$ cat config.mk
export PLATFORM = asap7
export DESIGN_NAME = bf_weight_scheduler
export DESIGN_NICKNAME = d
export VERILOG_FILES = /design/src/rtl/bf_sched_pkg.sv /design/src/rtl/bf_weight_bank.sv /design/src/rtl/bf_weight_scheduler.sv
export SDC_FILE = /design/constraint.sdc
export NUM_CORES = 1
export LEC_CHECK = 0
export BUFFER_PORTS_ARGS = -buffer_cell BUFx3_ASAP7_75t_R
export CAP_MARGIN = 20
export CORE_ASPECT_RATIO = 0.5
export CORE_MARGIN = 2
export CORE_UTILIZATION = 62
export CORNER = BC
export DETAILED_ROUTE_END_ITERATION = 10
export GPL_ROUTABILITY_DRIVEN = 0
export PLACE_DENSITY = 0.82
export SLEW_MARGIN = 40
export SYNTH_ARGS = -nofsm -noshare
export SYNTH_HDL_FRONTEND = slang
export SYNTH_SLANG_ARGS = --single-unit
$ cat constraint.sdc
# times in ps, capacitances in fF
create_clock -name clock -period 547 [get_ports clock]
set_clock_uncertainty 20 [all_clocks]
set_input_delay 54.7 -clock clock [delete_from_list [all_inputs] [get_ports clock]]
set_output_delay 54.7 -clock clock [all_outputs]
set_load 2 [all_outputs]
$ cat src/rtl/bf_sched_pkg.sv
// Shared types and default widths for the beamforming weight scheduler.
// Latency: n/a (types only).
// Backpressure: n/a (types only).
package bf_sched_pkg;

    localparam int BF_WEIGHT_WIDTH = 8;
    localparam int BF_NUM_BEAMS    = 8;
    localparam int BF_IDX_WIDTH    = $clog2(BF_NUM_BEAMS);
    localparam int BF_DWELL_WIDTH  = 16;

    // Scheduler operating states
    typedef enum logic [1:0] {
        IDLE  = 2'd0,
        RUN   = 2'd1,
        DRAIN = 2'd2
    } bf_state_e;

    // One complex weight; real part occupies the upper half of the packed word
    typedef struct packed {
        logic signed [BF_WEIGHT_WIDTH-1:0] re;
        logic signed [BF_WEIGHT_WIDTH-1:0] im;
    } cweight_t;

endpackage

$ cat src/rtl/bf_weight_bank.sv
// Double-banked complex weight table: writes go to the shadow bank, reads from any bank.
// Latency: write lands on the next clock edge; read is combinational.
// Backpressure: none, every write strobe is accepted.
module bf_weight_bank
    import bf_sched_pkg::*;
#(
    parameter int NUM_BEAMS = BF_NUM_BEAMS,
    parameter int IDX_WIDTH = BF_IDX_WIDTH
) (
    input  logic                 clock,
    input  logic                 resetn,
    input  logic                 active_bank,
    input  logic                 wr_en,
    input  logic [IDX_WIDTH-1:0] wr_addr,
    input  cweight_t             wr_dat,
    input  logic                 rd_bank,
    input  logic [IDX_WIDTH-1:0] rd_addr,
    output cweight_t             rd_dat
);

    cweight_t mem [2][NUM_BEAMS];

    // Shadow-bank write port; the shadow is whichever bank is not active before this edge
    always_ff @(posedge clock or negedge resetn) begin
        if (!resetn) begin
            for (int b = 0; b < 2; b++) begin
                for (int e = 0; e < NUM_BEAMS; e++) begin
                    mem[b][e] <= '0;
                end
            end
        end else if (wr_en) begin
            mem[~active_bank][wr_addr] <= wr_dat;
        end
    end

    // The scheduler reads with its next-state bank/index so the output register
    // can pick up the new weight on the same edge that moves the pointer.
    assign rd_dat = mem[rd_bank][rd_addr];

endmodule

$ cat src/rtl/bf_weight_scheduler.sv
// Steps beamforming weights through a double-banked table on packet boundaries of a tapped AXI-stream.
// Latency: weights update on the edge closing a boundary beat; start -> weights 1 cycle; IDLE commit -> swap_done 1 cycle.
// Backpressure: none; the stream handshake is only observed, never stalled.
module bf_weight_scheduler
    import bf_sched_pkg::*;
#(
    parameter int WEIGHT_WIDTH = BF_WEIGHT_WIDTH,
    parameter int NUM_BEAMS    = BF_NUM_BEAMS,
    parameter int IDX_WIDTH    = $clog2(NUM_BEAMS),
    parameter int DWELL_WIDTH  = BF_DWELL_WIDTH
) (
    input  logic                    clock,
    input  logic                    resetn,
    input  logic                    cfg_wr_en,
    input  logic [IDX_WIDTH-1:0]    cfg_wr_addr,
    input  logic [WEIGHT_WIDTH-1:0] cfg_wr_real,
    input  logic [WEIGHT_WIDTH-1:0] cfg_wr_imag,
    input  logic [IDX_WIDTH:0]      cfg_num_beams,
    input  logic [DWELL_WIDTH-1:0]  cfg_dwell,
    input  logic                    start,
    input  logic                    stop,
    input  logic                    commit,
    input  logic                    mon_tvalid,
    input  logic                    mon_tready,
    input  logic                    mon_tlast,
    output logic [WEIGHT_WIDTH-1:0] bWeight_real,
    output logic [WEIGHT_WIDTH-1:0] bWeight_imag,
    output logic [IDX_WIDTH-1:0]    beam_idx,
    output logic                    busy,
    output logic                    swap_pending,
    output logic                    swap_done
);

    localparam logic [1:0] ST_IDLE  = IDLE;
    localparam logic [1:0] ST_RUN   = RUN;
    localparam logic [1:0] ST_DRAIN = DRAIN;

    logic [1:0]             state_q,   state_d;
    logic                   bank_q,    bank_d;
    logic [IDX_WIDTH-1:0]   idx_q,     idx_d;
    logic [DWELL_WIDTH-1:0] dcnt_q,    dcnt_d;
    logic [IDX_WIDTH:0]     nbeams_q,  nbeams_d;
    logic [DWELL_WIDTH-1:0] dwell_q,   dwell_d;
    logic                   in_pkt_q,  in_pkt_d;
    logic                   pend_q,    pend_d;
    logic                   swap_done_q;
    cweight_t               w_q,       w_d;

    logic                   beat;
    logic                   boundary;
    logic                   swap;
    logic                   relatch;
    logic                   last_beam;
    logic                   last_dwell;
    logic [IDX_WIDTH-1:0]   idx_adv;
    logic [IDX_WIDTH:0]     cfg_beams_eff;
    logic [DWELL_WIDTH-1:0] cfg_dwell_eff;
    cweight_t               wr_dat;
    cweight_t               rd_dat;

    assign wr_dat = cweight_t'({cfg_wr_real, cfg_wr_imag});

    bf_weight_bank #(
        .NUM_BEAMS (NUM_BEAMS),
        .IDX_WIDTH (IDX_WIDTH)
    ) u_bank (
        .clock       (clock),
        .resetn      (resetn),
        .active_bank (bank_q),
        .wr_en       (cfg_wr_en),
        .wr_addr     (cfg_wr_addr),
        .wr_dat      (wr_dat),
        .rd_bank     (bank_d),
        .rd_addr     (idx_d),
        .rd_dat      (rd_dat)
    );

    // Stream events, packet tracking and sanitised configuration
    always_comb begin
        beat          = mon_tvalid & mon_tready;
        boundary      = beat & mon_tlast;
        in_pkt_d      = boundary ? 1'b0 : (beat ? 1'b1 : in_pkt_q);
        cfg_beams_eff = cfg_num_beams;
        if (cfg_num_beams == '0) begin
            cfg_beams_eff = (IDX_WIDTH+1)'(1);
        end else if (cfg_num_beams > (IDX_WIDTH+1)'(NUM_BEAMS)) begin
            cfg_beams_eff = (IDX_WIDTH+1)'(NUM_BEAMS);
        end
        cfg_dwell_eff = (cfg_dwell == '0) ? DWELL_WIDTH'(1) : cfg_dwell;
        last_beam     = ({1'b0, idx_q} == (nbeams_q - (IDX_WIDTH+1)'(1)));
        last_dwell    = (dcnt_q == (dwell_q - DWELL_WIDTH'(1)));
        idx_adv       = last_beam ? '0 : (idx_q + IDX_WIDTH'(1));
    end

    // Scheduler FSM: beam stepping, swap arbitration and stop/drain handling
    always_comb begin
        state_d  = state_q;
        bank_d   = bank_q;
        idx_d    = idx_q;
        dcnt_d   = dcnt_q;
        nbeams_d = nbeams_q;
        dwell_d  = dwell_q;
        pend_d   = pend_q;
        swap     = 1'b0;
        relatch  = 1'b0;
        case (state_q)
            ST_IDLE: begin
                // A swap left pending by a stop/boundary collision is applied here too
                if (commit || pend_q) begin
                    swap = 1'b1;
                end
                if (start) begin
                    state_d = ST_RUN;
                    relatch = 1'b1;
                end
            end
            ST_RUN: begin
                if (stop) begin
                    if (commit) begin
                        pend_d = 1'b1;
                    end
                    // Drain only if a packet is still open after this cycle's beat
                    state_d = (!boundary && in_pkt_d) ? ST_DRAIN : ST_IDLE;
                end else if (boundary) begin
                    if (pend_q) begin
                        swap   = 1'b1;
                        idx_d  = '0;
                        dcnt_d = '0;
                    end else begin
                        if (commit) begin
                            pend_d = 1'b1;
                        end
                        if (last_dwell) begin
                            dcnt_d = '0;
                            idx_d  = idx_adv;
                        end else begin
                            dcnt_d = dcnt_q + DWELL_WIDTH'(1);
                        end
                    end
                end else if (commit) begin
                    pend_d = 1'b1;
                end
            end
            ST_DRAIN: begin
                if (commit) begin
                    pend_d = 1'b1;
                end
                if (boundary) begin
                    state_d = ST_IDLE;
                    if (pend_q) begin
                        swap = 1'b1;
                    end
                end
            end
            default: begin
                state_d = ST_IDLE;
            end
        endcase
        // A swap consumes the pending request; a same-cycle commit is a repeat and is dropped
        if (swap) begin
            bank_d  = ~bank_q;
            pend_d  = 1'b0;
            relatch = 1'b1;
        end
        if (relatch) begin
            nbeams_d = cfg_beams_eff;
            dwell_d  = cfg_dwell_eff;
        end
        if (state_d == ST_IDLE) begin
            idx_d  = '0;
            dcnt_d = '0;
        end
    end

    // Output weight: muted in IDLE, reloaded on entry to RUN and on each boundary, held otherwise
    always_comb begin
        w_d = w_q;
        if (state_d == ST_IDLE) begin
            w_d = '0;
        end else if ((state_d == ST_RUN) && ((state_q != ST_RUN) || boundary)) begin
            w_d = rd_dat;
        end
    end

    // State and output registers
    always_ff @(posedge clock or negedge resetn) begin
        if (!resetn) begin
            state_q     <= ST_IDLE;
            bank_q      <= 1'b0;
            idx_q       <= '0;
            dcnt_q      <= '0;
            nbeams_q    <= (IDX_WIDTH+1)'(1);
            dwell_q     <= DWELL_WIDTH'(1);
            in_pkt_q    <= 1'b0;
            pend_q      <= 1'b0;
            swap_done_q <= 1'b0;
            w_q         <= '0;
        end else begin
            state_q     <= state_d;
            bank_q      <= bank_d;
            idx_q       <= idx_d;
            dcnt_q      <= dcnt_d;
            nbeams_q    <= nbeams_d;
            dwell_q     <= dwell_d;
            in_pkt_q    <= in_pkt_d;
            pend_q      <= pend_d;
            swap_done_q <= swap;
            w_q         <= w_d;
        end
    end

    assign bWeight_real = w_q.re;
    assign bWeight_imag = w_q.im;
    assign beam_idx     = idx_q;
    assign busy         = (state_q != ST_IDLE);
    assign swap_pending = pend_q;
    assign swap_done    = swap_done_q;

endmodule

==> results of run 1 <==
## power by group through the flow
| stage | registers, µW | clock network, µW | logic (µW) |
|---|---|---|---|
| 3_5_place_dp | 1890 | 0 | 2360 |
| 3_3_place_gp | 1890 | 0 | 2340 |
| 2_1_floorplan | 1840 | 0 | 2120 |
| 4_1_cts | 1870 | 603 | 2380 |
| 6_report | 1870 | 603 | 2410 |
| 5_1_grt | 1890 | 627 | 2500 |
## registers in the layout (all words and copies together), names as in the netlist
register,count
bWeight_imag,8
beam_idx,3
state_q,2
dwell_q,16
nbeams_q,4
u_bank.mem,256
swap_done,1
bWeight_real,8
in_pkt_q,1
bank_q,1
swap_pending,1
dcnt_q,16
## critical path, cell delays in order (launching register included)
cell	delay (ps)
DFFASRHQNx1	58
AND4x2	50
AND5x1	40
XNOR2x2	30
OR5x1	33
OR5x1	38
AND5x1	22
AO221x1	54
NAND2x1	69
OA22x2	27
AO32x1	18
## per-layer routing
layer	vias up	GRT usage	wire length, µm
M1	6312	-	-
M2	10100	0.284	1950
M3	1551	0.221	2760
M4	134	0.0214	870
M5	4	0.0149	123
M6	0	0	1
M7	-	0	0
## cell usage after synthesis
library cell,count
AND4x2,1
AOI22x1,62
OA211x2,24
AO211x2,3
INVx1,47
XNOR2x1,1
INVx5,1
TIEHIx1,1
NOR2x1,182
AND2x4,1
AOI221x1,9
AND5x1,3
AOI211x1,28
AO32x1,17
OA22x2,8
INVx2,1
BUFx4f,4
NOR3x1,11
AOI21x1,9
OR3x1,60
XOR2x2,13
OR5x1,9
AND3x1,41
XNOR2x2,15
OR2x2,8
AO221x1,1
MAJx2,1
BUFx6f,5
NAND3x1,2
OAI21x1,11
NOR2x2,2
BUFx2,133
OA21x2,103
AND2x2,59
AND4x1,93
AO21x1,181
OR4x1,10
DFFASRHQNx1,317
BUFx3,8
BUFx12f,1
NAND2x1,226
AO22x1,1
## logic make-up after synthesis
kind of cell,after synthesis,synth area share
other,1,0.000171
buffers and inverters,200,0.0551
adders and majority gates,1,0.000514
xor gates and xnor gates,29,0.0183
DFF,317,0.471
AOI/OAI and AO/OA,457,0.201
and+or+nand+nor,708,0.254
## worst max-delay path by stage
stage,startpoint,to,slack (ps),cells after the start
floorplan,dwell_q[4],bWeight_real[7],153,13
global placement,dwell_q[1],bWeight_real[7],80,10
detailed placement,dwell_q[1],bWeight_real[7],75,10
CTS,dwell_q[1],bWeight_real[7],69,10
global route,dwell_q[1],bWeight_real[7],55,10
finish,dwell_q[1],bWeight_real[7],61,10
## timing repair
| item | 4_1_cts | 5_1_grt |
|---|---|---|
| setup buffers | 0 | 0 |
| hold endpoints to repair | 373 | 8 |
| hold buffers | 66 | 2 |
## cell type report
cell class	count	area share
Clock buffer	26	0.0216
Clock inverter	2	0.000517
Inverter	49	0.00796
Multi-Input combinational cell	1195	0.431
Sequential cell	317	0.426
Tap cell	131	0.0135
Tie cell	317	0.0492
Timing Repair Buffer	161	0.0497
## stage by stage
stage / setup slack [ps] / hold slack (ps) / power [µW] / instances
floorplan: 153 / 8.91 / 3960 / 2029
global placement: 80.3 / 19.6 / 4230 / 2101
detailed placement: 75.0 / 19.5 / 4250 / 2101
CTS: 69.2 / 0.0212 / 4860 / 2195
global route: 55.4 / 1.20 / 5020 / 2198
finish: 60.7 / 2.49 / 4880 / 2198
==> impl_metrics.yaml, run 1 <==
grt:
  track_usage: 0.111
  gr-total-overflow: 0
  first_global_vias: 15700
  grt_pass1_wl_mm: 8.72
  grt_max_degree: 84
clock_tree:
  cts_root_buffer: "BUFx8"
  clock-sinks: 317
  path_clk_slew_ps: 17
  cts-resized-gates: 0
  cts_htree_levels: 1
  clkLatencyLatePin_ps: 68
  clk_path_buf_depth: 3
  numCtsBuffers: 16
  tritoncts: "done"
drt:
  wl_mm: 5.71
  wl_per_cell_um: 2.60
  first_pass_iters: 4
  viasPerCell: 8.26
  ant_nets: 0
  drt_iter0_drc: 636
  drc_errors: 0
  vias: 18100
power_and_ir_drop:
  peakVddDrop_v: 0.0116
  power.internal_uw: 3010
  power.density_nw_per_um2: 17300
  clockPowerShare: 0.123
  sw_frac_of_total: 0.384
  switchingPower_uw: 1880
  p_seq_frac: 0.384
  leakagePower_uw: 0.140
  combPwrFrac: 0.493
floorplan:
  initial_core_util: 0.636
  pin_count: 70
  core-area_um2: 402
  fp.dieArea_um2: 600
  die_w_um: 32.7
  die_h_um: 18.4
  row_count: 52
cells_and_area:
  fin_util: 0.702
  multi_input_area_um2: 122
  drive_gt1_frac: 0.215
  final_cell_mix: "DFFASRHQNx1, TIEHIx1, NAND2x1, NOR2x1, AO21x1"
  final-seq-area_um2: 120
  area_growth_pct: 10.4
  postLayoutCellArea_um2: 282
  n_antenna_cell: 0
  fillers: 2002
  final_nets: 2105
worst_setup_path:
  cp-end-kind: "flip-flop"
  regToRegStartpoint: "dwell_q[1]"
  crit_type: "reg2reg"
  worstRegToRegCells: 10
  cp.required_ps: 577
  rrSetupSlack_ps: 61
  worstPathArrival_ps: 517
  startpoint_type: "flip-flop"
  cp_max_fo: 14
  reg2reg_to: "bWeight_real[7]"
sta:
  rsz0062_at_grt: "no"
  finalSetupTns_ps: 0
  period_share: 0.889
  max_freq_mhz: 2060
  setup_viol_count_final: 0
  hold_viol: 0
  worst_pin_slew_ps: 190
  max_slew_margin: 0.406
  finalCriticalPeriod_ps: 486
  slew_viol_final: 0
yosys:
  yosysSeqAreaShare: 0.471
  yosys.cell_types.count: 42
  synth_cells: 1713
  yosysTopAreaCell: "DFFASRHQNx1"
  avgSynthCellArea_um2: 0.149
  synth_warnings: 1
  syn-cell-area_um2: 255
  yosys.area.top_type_share: 0.471
  synth.top_cells.by_area: "DFFASRHQNx1, NAND2x1, NOR2x1, AO21x1, OA21x2"
  synth_seq_cells: 317
placement:
  port-buffer-count: 69
  place_area_um2: 271
  dp_hpwl_mm: 3.54
job:
  max_cap_violations: 0
hold_path:
  hold_start: "cfg_wr_real[7]"
  whs_endpoint: "u_bank.mem[111]"
  hold_class: "in2reg"
  hold_path_depth: 3
status:
  status: "finished clean"
Note: power is estimated with default switching activity, not from simulation.
==> run 2: changes to the inputs <==
CORE_UTILIZATION = 50   (was 62)
PLACE_DENSITY = 0.69   (was 0.82)
==> run 2 against run 1 <==
Die area increased by 20%; maximum frequency fell by 0.35%; core utilization down 13 points; routed wire length decreased by 0.26%; first-iteration DRC count is 30% lower; sequential power about the same; worst hold slack worse by 0.89 ps; largest cell class unchanged; critical path depth is the same; design area grew 0.50%; highest routed layer is now M5; flip-flop and latch count stayed put.
==> impl_metrics.yaml, run 2 (synthesized netlist as in run 1, its figures left out) <==
status:
  status: "finished clean"
grt:
  track_usage: 0.0915
  gr-total-overflow: 0
  first_global_vias: 15300
  grt_pass1_wl_mm: 8.68
  grt_max_degree: 93
sta:
  finalCriticalPeriod_ps: 488
  max_freq_mhz: 2050
  setup_viol_count_final: 0
  finalSetupTns_ps: 0
  worst_pin_slew_ps: 264
  rsz0062_at_grt: "no"
  slew_viol_final: 0
  setup_slack_ps: 59.0
  period_share: 0.892
  max_slew_margin: 0.174
  whs_ps: 1.60
  hold_viol: 0
drt:
  drt_iter0_drc: 444
  vias: 17700
  first_pass_iters: 4
  wl_per_cell_um: 2.57
  wl_mm: 5.70
  ant_nets: 0
  route.m4.wl_um: 700
  m2_length_mm: 2.22
  drc_errors: 0
  dr_wl_m3_mm: 2.67
  viasPerCell: 8.02
placement:
  dp_hpwl_mm: 3.58
  dp_worst_setup_slack_ps: 74.1
  port-buffer-count: 69
worst_setup_path:
  cp_max_fo: 14
  crit_family: "simple AND/OR/NAND/NOR gates"
  slowest_stage: "NAND2x1"
  crit_path_cell_trace: "AND4x2 > AND5x1 > XNOR2x2 > OR5x1 > OR5x1 > AND5x1 > AO221x1 > NAND2x1 > OA22x2 > AO32x1"
  crit_type: "reg2reg"
  crit_path_max_incr_delay_ps: 67
  cp-end-kind: "flip-flop"
  crit_start: "dwell_q[1]"
  cp.required_ps: 579
  startpoint_type: "flip-flop"
  regToRegStartpoint: "dwell_q[1]"
  worstPathArrival_ps: 519
  cp_num_buf_inv: 0
clock_tree:
  numCtsBuffers: 16
  clkLatencyLatePin_ps: 68
  clock-sinks: 317
  cts-resized-gates: 0
  path_clk_slew_ps: 17
  clk_path_buf_depth: 3
  tritoncts: "done"
  cts_root_buffer: "BUFx8"
  cts_htree_levels: 1
floorplan:
  die_h_um: 20.0
  pin_count: 70
  core-area_um2: 499
  row_count: 58
  fp.dieArea_um2: 719
  initial_core_util: 0.512
  die_w_um: 36.0
cells_and_area:
  drive_gt1_frac: 0.216
  multi_input_area_um2: 122
  area_growth_pct: 11.0
  fillers: 2643
  final-seq-area_um2: 120
  reg_top3: "u_bank.mem (256), dcnt_q (16), dwell_q (16)"
  largest_reg_flops: 256
  n_antenna_cell: 0
  final_nets: 2111
  largest-register: "u_bank.mem"
  final_cell_mix: "DFFASRHQNx1, TIEHIx1, NAND2x1, NOR2x1, AO21x1"
  fin_util: 0.568
power_and_ir_drop:
  power.density_nw_per_um2: 17200
  power_uw: 4880
  leakagePower_uw: 0.141
  peakVddDrop_v: 0.00912
job:
  max_cap_violations: 0
hold_path:
  hold_start: "cfg_num_beams[1]"
  hold_class: "in2reg"
run 2: changes by cell type in the layout (fill, tap and decap cells not counted):
cell / before / now
INVx3: 3 / 5
BUFx2: 74 / 72
BUFx8: 4 / 3
BUFx12: 2 / 1
BUFx24: 0 / 1
BUFx6f: 12 / 13
BUFx3: 80 / 78
BUFx16f: 15 / 18
run 2: final cells by class:
cell class                      instances  share of cell area
Multi-Input combinational cell       1195               0.429
Sequential cell                       317               0.424
Timing Repair Buffer                  167              0.0551
Tie cell                              317              0.0489
Clock buffer                           19              0.0188
Tap cell                              146              0.0150
Inverter                               49             0.00792
Clock inverter                          4             0.00103
run 2: worst register-to-register path, stage delays in order, from the launching register on:
cell and delay [ps]:
DFFASRHQNx1 59, AND4x2 50, AND5x1 43, XNOR2x2 30, OR5x1 33, OR5x1 39
AND5x1 22, AO221x1 54, NAND2x1 73, OA22x2 34, AO32x1 18
run 2: final timing paths:
path | endpoint | slack, ps | depth (start not counted)
min in group asynchronous | dwell_q[6] | 15 | 5
worst max-delay path | bWeight_real[7] | 59 | 10
max in group asynchronous | u_bank.mem[64] | 406 | 6
worst min-delay path | nbeams_q[1] | 2 | 5
worst max register to register | bWeight_real[7] | 59 | 10
worst min register to register | swap_pending | 20 | 1
run 2: timing repair:
item,in CTS,in global routing
endpoints found under the hold margin,340,5
hold buffers,67,5
setup buffers,0,0
run 2: layer usage:
metal / GRT usage / vias to the layer above / part of all wire
M1: - / 6318 / -
M2: 0.239 / 10100 / 0.39
M3: 0.177 / 1252 / 0.47
M4: 0.0201 / 108 / 0.12
M5: 0.0120 / 0 / 0.019
M6: 0 / 0 / 0
M7: 0 / - / 0
run 2: per-stage QoR:
step                      area (µm²)  std cells
after global routing             283       2214
after CTS                        282       2205
after detailed placement         271       2115
final                            283       2214
after floorplan                  269       2029
after global placement           271       2115
run 2: where the power goes:
| group | internal (µW) | total [µW] | switching [µW] |
|---|---|---|---|
| clock network | 277 | 576 | 299 |
| logic | 1220 | 2440 | 1210 |
| registers | 1500 | 1870 | 365 |
| total | 3010 | 4880 | 1870 |
==> run 3: changes to the inputs <==
BUFFER_PORTS_ARGS = -buffer_cell BUFx2_ASAP7_75t_R   (was -buffer_cell BUFx3_ASAP7_75t_R)
CTS_BUF_LIST = BUFx8_ASAP7_75t_R   (was not set)
==> run 3 against run 2 <==
Global-route usage is 0.17 points higher; worst hold slack better by 1.4 ps; power is 0.70% higher; register-to-register slack worse by 13 ps; cell count is 0.27% higher; critical path type unchanged; sequential share of layout area is 0.21 points higher; via count is 1.1% higher; core utilization is 0.28 points lower.
==> impl_metrics.yaml, run 3 (synthesized netlist as in run 1, its figures left out) <==
power_and_ir_drop:
  leakagePower_uw: 0.139
  combPwrFrac: 0.483
  power.internal_uw: 3030
  clockPowerShare: 0.136
  peakVddDrop_v: 0.00483
  switchingPower_uw: 1880
  p_seq_frac: 0.382
  sw_frac_of_total: 0.383
  power.density_nw_per_um2: 17400
cells_and_area:
  reg_top3: "u_bank.mem (256), dcnt_q (16), dwell_q (16)"
  fin_util: 0.565
  area_growth_pct: 10.4
  final_nets: 2101
  final_cell_count_no_fill: 2220
  largest-register: "u_bank.mem"
  drive_gt1_frac: 0.212
  n_antenna_cell: 0
  fillers: 2583
  final_cell_mix: "DFFASRHQNx1, TIEHIx1, NAND2x1, NOR2x1, AO21x1"
  largest_reg_flops: 256
  postLayoutCellArea_um2: 282
sta:
  setup_viol_count_final: 0
  period_share: 0.917
  setup_slack_ps: 45.6
  finalSetupTns_ps: 0
  worst_pin_slew_ps: 222
  max_freq_mhz: 1990
  max_slew_margin: 0.306
  finalCriticalPeriod_ps: 501
  rsz0062_at_grt: "no"
  hold_viol: 0
  slew_viol_final: 0
grt:
  first_global_vias: 15400
  gr-total-overflow: 0
  grt_pass1_wl_mm: 8.83
  grt_max_degree: 93
  track_usage: 0.0933
worst_setup_path:
  rrSetupSlack_ps: 46
  reg2reg_to: "bWeight_real[1]"
  cp.required_ps: 575
  regToRegStartpoint: "dwell_q[1]"
  cp_max_fo: 50
  crit_type: "reg2reg"
  startpoint_type: "flip-flop"
  crit_start: "dwell_q[1]"
  crit_path_end: "bWeight_real[1]"
  worstPathArrival_ps: 530
  cp-end-kind: "flip-flop"
  worstRegToRegCells: 11
floorplan:
  initial_core_util: 0.512
  row_count: 58
  die_h_um: 20.0
  die_w_um: 36.0
  pin_count: 70
  core-area_um2: 499
  fp.dieArea_um2: 719
hold_path:
  hold_class: "in2reg"
  hold_path_depth: 2
clock_tree:
  numCtsBuffers: 35
  tritoncts: "done"
  cts-resized-gates: 0
  path_clk_slew_ps: 13
  clkLatencyLatePin_ps: 64
  clock-sinks: 317
  cts_root_buffer: "BUFx8"
  clk_path_buf_depth: 3
  cts_htree_levels: 2
status:
  status: "finished clean"
placement:
  dp_worst_setup_slack_ps: 69.2
  placedCellCount: 2116
  dp_hpwl_mm: 3.57
  port-buffer-count: 69
  place_area_um2: 270
drt:
  vias: 17900
  drt_iter0_drc: 556
  wl_mm: 5.72
  viasPerCell: 8.08
  wl_per_cell_um: 2.58
  ant_nets: 0
  drc_errors: 0
  first_pass_iters: 4
job:
  max_cap_violations: 0
==> run 3: changes by cell type in the layout (fill, tap and decap cells not counted), sizes merged <==
cell	before	now
BUF	186	180
INV	53	65
==> run 3: worst max-delay path: stages, from the launching register on <==
cell and delay (ps):
DFFASRHQNx1 58, AND4x2 50, AND4x1 28, XNOR2x2 26, OR5x1 37, OR4x1 35
OR3x4 60, BUFx6f 39, AND4x1 24, OR3x1 23, AOI22x1 13, AO32x1 22
==> run 3: through the flow <==
stage	hold slack (ps)	total power (µW)
2_1_floorplan	8.91	3960
3_3_place_gp	19.6	4230
3_5_place_dp	19.6	4230
4_1_cts	0.694	4900
5_1_grt	1.56	5070
6_report	3.02	4910
==> run 3: cell type report <==
type,instances,area [µm²],area share
tie,317,13.9,0.0492
inverter,49,2.25,0.00796
clock inverter,16,0.787,0.00279
clock buffer,42,7.35,0.0261
sequential,317,120,0.426
timing repair buffer,138,11.8,0.0418
tap,146,4.26,0.0151
multi-input combinational,1195,122,0.431
==> run 3: worst min path at each step <==
stage                      endpoint  slack (ps)        startpoint
floorplan                dwell_q[0]           9            resetn
global placement       swap_pending          20      swap_pending
detailed placement     swap_pending          20      swap_pending
CTS                     nbeams_q[0]         0.7  cfg_num_beams[3]
global route        u_bank.mem[200]           2    cfg_wr_real[0]
finish              u_bank.mem[200]           3    cfg_wr_real[0]
==> run 3: power by group through the flow <==
stage | combinational (µW) | clock [µW] | sequential [µW]
2_1_floorplan | 2120 | 0 | 1840
3_3_place_gp | 2330 | 0 | 1890
3_5_place_dp | 2340 | 0 | 1890
4_1_cts | 2360 | 671 | 1870
5_1_grt | 2470 | 700 | 1900
6_report | 2370 | 666 | 1880
==> run 3: repair_timing <==
action / 4_1_cts / 5_1_grt
hold endpoints to repair: 87 / 0
setup buffers: 0 / 0
hold buffers: 44 / 0
==> run 3: per-layer routing <==
| layer | global-route usage | vias up | wire [µm] |
|---|---|---|---|
| M3 | 0.172 | 1334 | 2580 |
| M7 | 0 | - | 0 |
| M5 | 0.0174 | 0 | 152 |
| M1 | - | 6314 | - |
| M2 | 0.245 | 10200 | 2210 |
| M6 | 0 | 0 | 0 |
| M4 | 0.0241 | 134 | 769 |
